<file path="config.mk">
export PLATFORM = asap7
export DESIGN_NAME = if1_inst_queue
export DESIGN_NICKNAME = d
export VERILOG_FILES = /design/src/rtl/if1_inst_queue.sv
export SDC_FILE = /design/constraint.sdc
export NUM_CORES = 1
export LEC_CHECK = 0
export BUFFER_PORTS_ARGS = -buffer_cell BUFx2_ASAP7_75t_R
export CORE_ASPECT_RATIO = 0.7
export CORE_MARGIN = 1.5
export CORE_UTILIZATION = 30
export CORNER = BC
export CTS_CLUSTER_DIAMETER = 50
export DETAILED_ROUTE_END_ITERATION = 12
export GPL_TIMING_DRIVEN = 0
export SYNTH_ARGS = -nofsm -noshare
export SYNTH_HDL_FRONTEND = slang
export SYNTH_SLANG_ARGS = --single-unit
</file>
<file path="constraint.sdc">
# times in ps, capacitances in fF
create_clock -name clk -period 340 [get_ports clk]
set_input_delay 17 -clock clk [delete_from_list [all_inputs] [get_ports clk]]
set_output_delay 17 -clock clk [all_outputs]
set_load 1 [all_outputs]
</file>
<file path="src/rtl/if1_inst_queue.sv">
// -----------------------------------------------------------------------------
// if1_inst_queue
//
// Second fetch stage (IF1). A small circular instruction queue between the
// ICache read port and the decode stage. Each entry holds the fetched
// instruction, its PC and the IF0 predicted-taken bit. Entries are presented
// to ID in program order. IF0 is back-pressured through in_ready, and an EX
// redirect (flush) drops every queued entry.
//
// Handshake semantics (both sides): a transfer happens on a rising edge when
// valid and ready are both high in the cycle before that edge. in_ready
// depends only on the registered count; it never looks at in_valid or
// out_ready. out_valid never depends on out_ready.
//
// Optional feature (compile-time macro IF1_IQ_BYPASS_EN):
//   defined   - empty-queue bypass. With count == 0 and in_valid & ~flush the
//               incoming instruction is shown on out_* in the same cycle. If ID
//               also takes it (out_ready) it is never written to the queue.
//   undefined - no combinational path from in_* to out_*; 1-cycle latency.
//
// Parameters:
//   DEPTH  queue entries, power of two, >= 2
//   WORD   PC / instruction width
//
// Ports:
//   clk        sole clock, rising edge
//   rst        asynchronous reset, active low
//   in_valid   ICache returned an instruction this cycle
//   in_pc      PC of the returned instruction
//   in_inst    instruction word
//   in_pred    IF0 predicted this instruction taken
//   in_ready   queue can accept (IF0 stalls its PC on ~in_ready)
//   flush      EX branch redirect; discard everything
//   out_valid  head entry valid for ID
//   out_pc     head PC (0 when empty)
//   out_inst   head instruction (0 when empty)
//   out_pred   head predicted-taken bit (0 when empty)
//   out_ready  ID consumes the head this cycle
//   dbg_count  current occupancy, for observation only
// -----------------------------------------------------------------------------
module if1_inst_queue #(
    parameter int DEPTH = 4,
    parameter int WORD  = 32
) (
    input  logic                   clk,
    input  logic                   rst,
    input  logic                   in_valid,
    input  logic [WORD-1:0]        in_pc,
    input  logic [WORD-1:0]        in_inst,
    input  logic                   in_pred,
    output logic                   in_ready,
    input  logic                   flush,
    output logic                   out_valid,
    output logic [WORD-1:0]        out_pc,
    output logic [WORD-1:0]        out_inst,
    output logic                   out_pred,
    input  logic                   out_ready,
    output logic [$clog2(DEPTH):0] dbg_count
);

    localparam int AW = $clog2(DEPTH);
    localparam int CW = AW + 1;
    localparam int EW = 2 * WORD + 1;
    localparam logic [CW-1:0] FULL = CW'(DEPTH);

    // Entry layout: {pc, inst, pred}
    typedef logic [EW-1:0] entry_t;

    entry_t          mem [DEPTH];
    logic [AW-1:0]   head;
    logic [AW-1:0]   tail;
    logic [CW-1:0]   count;

    logic            empty;
    logic            push;
    logic            wr_en;
    logic            pop;
    entry_t          head_entry;

    assign empty      = (count == '0);
    assign head_entry = mem[head];
    assign in_ready   = (count != FULL);
    assign dbg_count  = count;

    // A push is refused when full even if ID pops in the same cycle; this
    // keeps in_ready a pure function of registered state.
    assign push = in_valid & in_ready & ~flush;

`ifdef IF1_IQ_BYPASS_EN
    logic bypass;

    assign bypass = empty & in_valid & ~flush;

    always_comb begin
        out_valid = (~empty | bypass) & ~flush;
        out_pc    = '0;
        out_inst  = '0;
        out_pred  = 1'b0;
        if (bypass) begin
            out_pc   = in_pc;
            out_inst = in_inst;
            out_pred = in_pred;
        end else if (!empty) begin
            out_pc   = head_entry[EW-1 -: WORD];
            out_inst = head_entry[WORD:1];
            out_pred = head_entry[0];
        end
    end

    // A bypassed instruction taken by ID the same cycle never enters storage.
    assign wr_en = push & ~(bypass & out_ready);
`else
    always_comb begin
        out_valid = ~empty & ~flush;
        out_pc    = '0;
        out_inst  = '0;
        out_pred  = 1'b0;
        if (!empty) begin
            out_pc   = head_entry[EW-1 -: WORD];
            out_inst = head_entry[WORD:1];
            out_pred = head_entry[0];
        end
    end

    assign wr_en = push;
`endif

    // Only a stored entry advances head; a bypass hand-off leaves it alone.
    assign pop = out_valid & out_ready & ~empty;

    always_ff @(posedge clk or negedge rst) begin
        if (!rst) begin
            head  <= '0;
            tail  <= '0;
            count <= '0;
            for (int i = 0; i < DEPTH; i++) begin
                mem[i] <= '0;
            end
        end else if (flush) begin
            // Storage is left as is; pointers alone define what is valid.
            head  <= '0;
            tail  <= '0;
            count <= '0;
        end else begin
            if (wr_en) begin
                mem[tail] <= {in_pc, in_inst, in_pred};
                tail      <= tail + AW'(1);
            end
            if (pop) begin
                head <= head + AW'(1);
            end
            case ({wr_en, pop})
                2'b10:   count <= count + CW'(1);
                2'b01:   count <= count - CW'(1);
                default: count <= count;
            endcase
        end
    end

endmodule

</file>
# == Word level (Yosys, flattened, before mapping) ==
# Cells that the tools add are included.
# op_classes
order_cmp,3
reduce_logical,6
muxes,15
n_bitwise,9
n_addsub,4
n_eq_ne,3
# op_table
operator,count
bitwise mux 260 bit,1
2-to-1 mux 65 bit,3
binary-select mux 65 bit (select 2 bit),1
demux 65 bit (select 2 bit),1
2-to-1 mux 32 bit,2
2-to-1 mux 2 bit,4
"greater-or-equal comparator 3 bit, second input constant",2
inverter 2 -> 3 bit,2
one-hot mux 3 bit (2 select lines),1
AND 1 bit,5
"adder 2 x 1 -> 2 bit, second input constant",2
nonzero test 2 bit,2
"adder 3 x 1 -> 3 bit, second input constant",1
logical NOT 3 bit,1
"less-than comparator 3 x 1 -> 1 bit, second input constant",1
2-to-1 mux 3 bit,1
"inequality test 3 bit, second input constant",1
nonzero test 3 bit,1
"subtractor 3 x 1 -> 3 bit, second input constant",1
"equality test 2 x 1 -> 1 bit, second input constant",1
"equality test 2 bit, second input constant",1
inverter 1 bit,2
AND reduction 2 bit,1
logical AND 1 bit,1
2-to-1 mux 1 bit,1
# word_totals
ff_bits,267
elab_cells,47
inputBits,70

# == Depth between registers and ports, before layout ==
# Gate-level depths: netlist of the first run.
# logic_depth
depth_word,8
ltp_mapped,8
ltp_nobuf,4

# == Worst setup path after synthesis of the first run ==
# Ideal clock, no wire load.
# synth_path
path_kind,register -> register
start,register count[0] (netlist: dbg_count[0])
end,register mem[10] (netlist name)
setup_slack_ps,148.6
arrival_time_ps,176.7
period_less_slack_ps,191.4
path_buffers,4
path_stages_with_launch,9
path_cell_list,DFFASRHQNx1 > BUFx6f > NAND2x2 > OA211x2 > BUFx12f > BUFx12f > BUFx12f > AND4x1 > AO21x2
# synth_via
elab_chain_len,4
# synth_lines
item,line,source
from (decl),72,logic [CW-1:0] count;
from (signal assigned),153,2'b10: count <= count + CW'(1);
from (signal assigned),154,2'b01: count <= count - CW'(1);
from (signal assigned),155,default: count <= count;
inequality test 3 bit,82,assign in_ready = (count != FULL);
AND 1 bit (2 in a row),87,assign push = in_valid & in_ready & ~flush;
AND reduction 2 bit (no line),n/a,
"to (signal, indexed assignment)",146,"mem[tail] <= {in_pc, in_inst, in_pred};"
to (decl),69,entry_t mem [DEPTH];
# No other way between the ends.
# A chain may end at the register's enable or synchronous reset.

# == Worst setup path in the final report of the first run ==
# layout_path
start,register head[0]
end,output port out_pc[5]
# layout_via
elab_chain_len,5
# layout_lines
item,line,source
from (decl),70,logic [AW-1:0] head;
from (signal assigned),150,head <= head + AW'(1);
inverter 2 -> 3 bit (not written as such),81,assign head_entry = mem[head];
binary-select mux 65 bit (select 2 bit),81,
2-to-1 mux 65 bit (not written as such) (2 in a row),81,
2-to-1 mux 32 bit,118,if (!empty) begin
to (decl),54,"output logic [WORD-1:0] out_pc,"
# No other way between the ends. The select of a mux whose other input is x is not followed.

==> flow_summary.ini, run 1 <==
[status]
status = finished, violations left
violations = hold timing

[sta]
tightest_slew_ps = 221.0
setup-tns-final_ps = 0
slew-limit-headroom = 0.3095
rsz0062_at_grt = no
drv_slew = 0
finalHoldViolCount = 2
period_share = 0.8307
period_needed_ps = 282.4
fmax_mhz = 3540
hold_ws_ps = -0.6755
fin_skew_ps = 5.130
setup_viol = 0

[placement]
dp_hpwl_mm = 4.538
portBuffers = 138
gp_congestion = 0.5799
placed_cells = 2191

[worst_setup_path]
cp_slowest_cell = DFFASRHQNx1
crit_type = flip-flop to output port
required_ps = 323
path_cells = BUFx2, BUFx2, BUFx2, NAND2x1, OA211x2, OA21x2, BUFx2
crit_arrival_ps = 265
endpoint_kind = output port
cp-start-kind = flip-flop
path_max_fanout = 10
cpMostUsedCell = BUFx2
slowest_delay_ps = 39

[floorplan]
core_um2 = 710.2
pin_count = 140
dieArea_um2 = 895.1
rows = 82
start_util = 0.3051
die_h_um = 25.49
die_w_um = 35.12

[hold_path]
holdCritPathClass = input pin to async pin

[pwr]
powerDensity_mw_per_mm2 = 14190
peakVddDrop_mv = 4.807
power_leakage_nw = 136.4

[routing]
postRouteAntennaNets = 0
route.m4.wl_um = 807
drc = 0
dr_wl_m3_mm = 2.822
wl_per_cell_um = 2.659
vias = 18061
route.final.wire_length_mm = 6.441
drt-initial-drc-count = 444
dr.pass1.iters = 4
m2_length_mm = 2.622
viasPerCell = 7.457

[layout]
syn_to_final_growth_pct = 22.97
fin_nets = 2279
drive_gt1_frac = 0.4057
diodes = 0
final_cells = 2422

[yosys]
ys_top_cells_by_count = DFFASRHQNx1, INVx1, AND4x1, AO21x2
syn-cell-area_um2 = 216.7
yosysTopAreaCell = DFFASRHQNx1
synth_flop_cell = DFFASRHQNx1
synth_cell_type_count = 28
ys_ff_latch = 267
synth.avg_cell_area_um2 = 0.1372
synthCells = 1579
async_reset_ff_frac = 1.000
yosysSeqAreaShare = 0.4671
synth.most_common_cell = DFFASRHQNx1
synth_top_cell_area_share = 0.4671
ys_warn_count = 1
synthTopCellsByArea = DFFASRHQNx1, AND4x1, OA211x2

[global_routing]
grt_use_total = 0.08353
grt_max_degree = 105
grt_pass1_vias = 16039
grt_pass1_wl_mm = 9.459
grt-ovfl-total = 0

[clock_network]
cts_max_level = 1
clk_pin_slew_ps = 14
cts_buffers = 15
post-cts-setup-buffers = 0
clk_latency_ps = 64
cts_buffer_depth = 3
cts_hold_buf = 203
cts.sinks = 267
cts_root_buf = BUFx8
cts_tree = built

[job]
cap_viol_max_count = 0
[cells in the final DEF, fill, tap and decap left out, drive strengths merged]
cell type	synthesis	final
NOR3	1	1
DFFASRHQN	267	267
AOI21	4	4
NAND3	4	4
OA211	133	133
AO32	1	1
AND2	5	5
CKINVDC	0	1
AO21	259	259
XNOR2	3	3
INV	268	270
TIEHI	1	267
AOI22	1	1
AND4	195	195
NAND2	134	134
OR3	4	4
OR2	3	3
OA21	67	67
AND3	67	67
BUF	162	530
[layout make-up]
cell class | count | area, µm²
flip-flops and latches | 267 | 101.2
tie cells | 267 | 11.68
multi-input cells | 881 | 88.17
fillers | 3538 | 443.7
inverters | 268 | 11.78
well taps | 206 | 6.007
repair buffers | 347 | 26.08
clock inverters | 3 | 0.4957
clock buffers | 21 | 5.555
plain buffers | 162 | 15.48
[worst max-delay path, delay by kind of cell, from the launching register on]
kind	cells	cell delay (ps)
buffers and inverters	4	100
AND/OR/NAND/NOR	1	10
AO/OA/AOI/OAI	2	44
flip-flops	1	39
[report_power, final]
part | switching, W | internal [W]
sequential | 0.000176 | 0.00144
clock | 0.000427 | 0.000464
combinational | 0.000621 | 0.000653
[sequential cells by signal, indices dropped and copies added, names as in the netlist]
register / cells
tail: 2
dbg_count: 3
mem: 260
head: 2
[kinds of logic after synthesis]
kind of cell	count (synthesis)	share of synthesized area
flops	267	0.4671
simple gates	413	0.1836
other cells	1	0.0002019
buf+inv	430	0.1258
compound gates	465	0.2210
xor+xnor	3	0.002220
[stage by stage]
step	utilization	area, µm²	worst slack (ps)	total power [W]	hold WS [ps]
after global routing	0.3752	266.5	44.80	0.003898	0.4299
after CTS	0.3748	266.2	56.00	0.003783	0.005683
final	0.3752	266.5	57.55	0.003781	-0.6755
after detailed placement	0.3453	245.2	125.5	0.002852	33.35
after global placement	0.3441	244.4	-54.28	0.002852	32.61
after floorplan	-	228.3	148.6	0.002609	0.09650
[final timing paths]
path / from / endpoint / slack [ps] / cells after the start
max: head[0]$_DFFE_PN0P_ / out_pc[5] / 58 / 7
min: rst / mem[177]$_DFFE_PN0P_ / -0.7 / 5
max reg2reg: tail[0]$_DFFE_PN0P_ / mem[167]$_DFFE_PN0P_ / 118 / 8
min reg2reg: mem[208]$_DFFE_PN0P_ / mem[208]$_DFFE_PN0P_ / 40 / 1
max in group asynchronous: rst / mem[23]$_DFFE_PN0P_ / 254 / 6
min in group clk: in_inst[19] / mem[150]$_DFFE_PN0P_ / 0.3 / 5
[layer usage]
metal  vias to the layer above  global-route usage  share of wire
M1                        6368                   -              -
M2                       10070              0.2188           0.41
M3                        1466              0.1538           0.44
M4                         144             0.02276           0.13
M5                           9             0.01310          0.027
M6                           4           0.0002724        0.00078
M7                           -            0.001446         0.0014
Power figures use the tool's default switching activity.
==> run 2, diff against run 1 <==
Clock period 340 ps to 230 ps, I/O delays scaled along.
==> run 2 against run 1 <==
  * The run ends with hold timing, setup timing unresolved
  * Cell area rose by 3.8%
  * Sequential power rose by 48%
  * Clock-buffer cell count stayed put
  * Critical path depth unchanged
  * Clock skew decreased by 0.78 ps
  * Non-clock buffer count grew 75
  * Cell count increased by 3.1%
  * Via count rose by 1.8%
  * Critical path type unchanged
  * Largest power group unchanged
==> flow_summary.ini, run 2 (synthesis results as in run 1) <==
[status]
status = finished, violations left
violations = hold timing, setup timing

[layout]
multi_input_comb_area_um2 = 88.65
drive_gt1_frac = 0.4286
diodes = 0
largest_reg_flops = 260
final_cell_mix = BUFx2, DFFASRHQNx1, TIEHIx1, INVx1, AND4x1
fin_nets = 2354
final_cells = 2497
regMostFlops = mem
syn_to_final_growth_pct = 27.69
layout_commonest_cell = BUFx2
register_area_um2 = 101.2
fillCellCount = 3563

[pwr]
total_power_w = 0.005683
powerDensity_mw_per_mm2 = 20540
power_leakage_nw = 149.8
peakVddDrop_mv = 7.110

[sta]
slew-limit-headroom = 0.3482
finalHoldViolCount = 3
drv_slew = 0
rsz0062_at_grt = yes
fin_ws_ps = -16.85
fmax_mhz = 4051
fin_skew_ps = 4.353
hold_ws_ps = -0.8487
period_share = 1.073
period_needed_ps = 246.9
setup_viol = 65
setup-tns-final_ps = -814.6
tightest_slew_ps = 208.6

[placement]
portBuffers = 138
placed_cells = 2191
dp_hpwl_mm = 4.538
gp_congestion = 0.5799

[job]
cap_viol_max_count = 0

[hold_path]
holdCritPathClass = input pin to async pin

[worst_setup_path]
crit_arrival_ps = 235
r2r-start = dbg_count[1]$_DFFE_PN0P_
cp-start-kind = flip-flop
required_ps = 219
endpoint_kind = output port
path_max_fanout = 10
r2r_end = mem[50]$_DFFE_PN0P_
crit_type = flip-flop to output port
r2r_cells = 8
regToRegSetupSlack_ps = 6

[global_routing]
grt_pass1_vias = 16439
grt-ovfl-total = 0
grt_pass1_wl_mm = 9.557
grt_max_degree = 105
grt_use_total = 0.08425

[routing]
dr.pass1.iters = 4
postRouteAntennaNets = 0
drt-initial-drc-count = 431
viasPerCell = 7.365
vias = 18390
drc = 0
route.final.wire_length_mm = 6.545
wl_per_cell_um = 2.621

[floorplan]
start_util = 0.3051
die_w_um = 35.12
rows = 82
die_h_um = 25.49
pin_count = 140
dieArea_um2 = 895.1
core_um2 = 710.2

[clock_network]
cts_buffer_depth = 3
cts_root_buf = BUFx8
cts.sinks = 267
cts_max_level = 1
cts_tree = built
clk_pin_slew_ps = 15
cts_buffers = 15
clk_latency_ps = 63
==> run 2: changes by cell type in the layout (fill, tap and decap cells not counted) <==
| cell | previous run | this run |
|---|---|---|
| BUFx3 | 17 | 61 |
| NAND2x2 | 1 | 7 |
| NAND3x1 | 1 | 0 |
| BUFx12f | 12 | 25 |
| INVx2 | 2 | 3 |
| NAND2x1 | 133 | 127 |
| INVx1 | 265 | 264 |
| BUFx6f | 15 | 28 |
| NAND3x2 | 3 | 4 |
| BUFx4f | 3 | 8 |
==> run 2: critical path, stage by stage (launching register included) <==
cell	delay (ps)
DFFASRHQNx1	46
BUFx6f	19
BUFx12f	15
BUFx12f	18
NAND2x1	7
OA211x2	27
OA21x2	17
BUFx3	13
==> run 2: worst max path at each step <==
stage,from,to,slack (ps),cells after the start
5_1_grt,head[0]$_DFFE_PN0P_,out_pc[4],-24,7
3_3_place_gp,rst,mem[156]$_DFFE_PN0P_,-159,1
3_5_place_dp,dbg_count[1]$_DFFE_PN0P_,mem[53]$_DFFE_PN0P_,19,8
4_1_cts,head[1]$_DFFE_PN0P_,out_inst[22],-16,6
2_1_floorplan,dbg_count[0]$_DFFE_PN0P_,mem[10]$_DFFE_PN0P_,39,8
6_report,head[0]$_DFFE_PN0P_,out_inst[26],-17,7
==> run 2: layout make-up <==
cell class                 count  area share
buffer                       162     0.06782
clock buffer                  21     0.02008
clock inverter                 3    0.001792
inverter                     268     0.04263
multi-input combinational    881      0.3204
sequential                   267      0.3658
tap                          206     0.02171
tie                          267     0.04221
timing repair buffer         422      0.1176
==> run 2: power breakdown <==
group / internal (W) / total, W / leakage [nW] / switching, W
Combinational: 0.00103 / 0.00197 / 115 / 0.000937
Sequential: 0.00213 / 0.00239 / 29.6 / 0.000264
Clock: 0.000686 / 0.00132 / 5.70 / 0.000634
Total: 0.00385 / 0.00568 / 150 / 0.00183
==> run 2: repair_timing <==
| item | CTS | global route |
|---|---|---|
| hold buffers | 272 | 0 |
| hold endpoints to repair | 361 | 0 |
| gates cloned | 2 | 6 |
| setup buffers | 2 | 0 |
| endpoints found under the setup margin | 66 | 65 |
| pin swaps | 0 | 13 |
==> run 2: routing by layer <==
metal | share of wire | wire length [µm] | global-route usage | vias up
M1 | - | - | - | 6518
M2 | 0.41 | 2675 | 0.2205 | 10255
M3 | 0.44 | 2895 | 0.1571 | 1482
M4 | 0.12 | 814 | 0.02264 | 135
M5 | 0.024 | 159 | 0.01247 | 0
M6 | 0 | 0 | 0 | 0
M7 | 0 | 0 | 0 | -
==> run 2: metrics by stage <==
step | area (µm²) | worst slack [ps] | hold WS [ps] | util
floorplan | 228.3 | 38.64 | -5.404 | -
global route | 276.7 | -24.23 | 0.8638 | 0.3896
detailed placement | 245.2 | 19.20 | 27.85 | 0.3453
finish | 276.7 | -16.85 | -0.8487 | 0.3896
global placement | 244.4 | -158.8 | 27.11 | 0.3441
CTS | 273.6 | -15.65 | 0.9361 | 0.3853
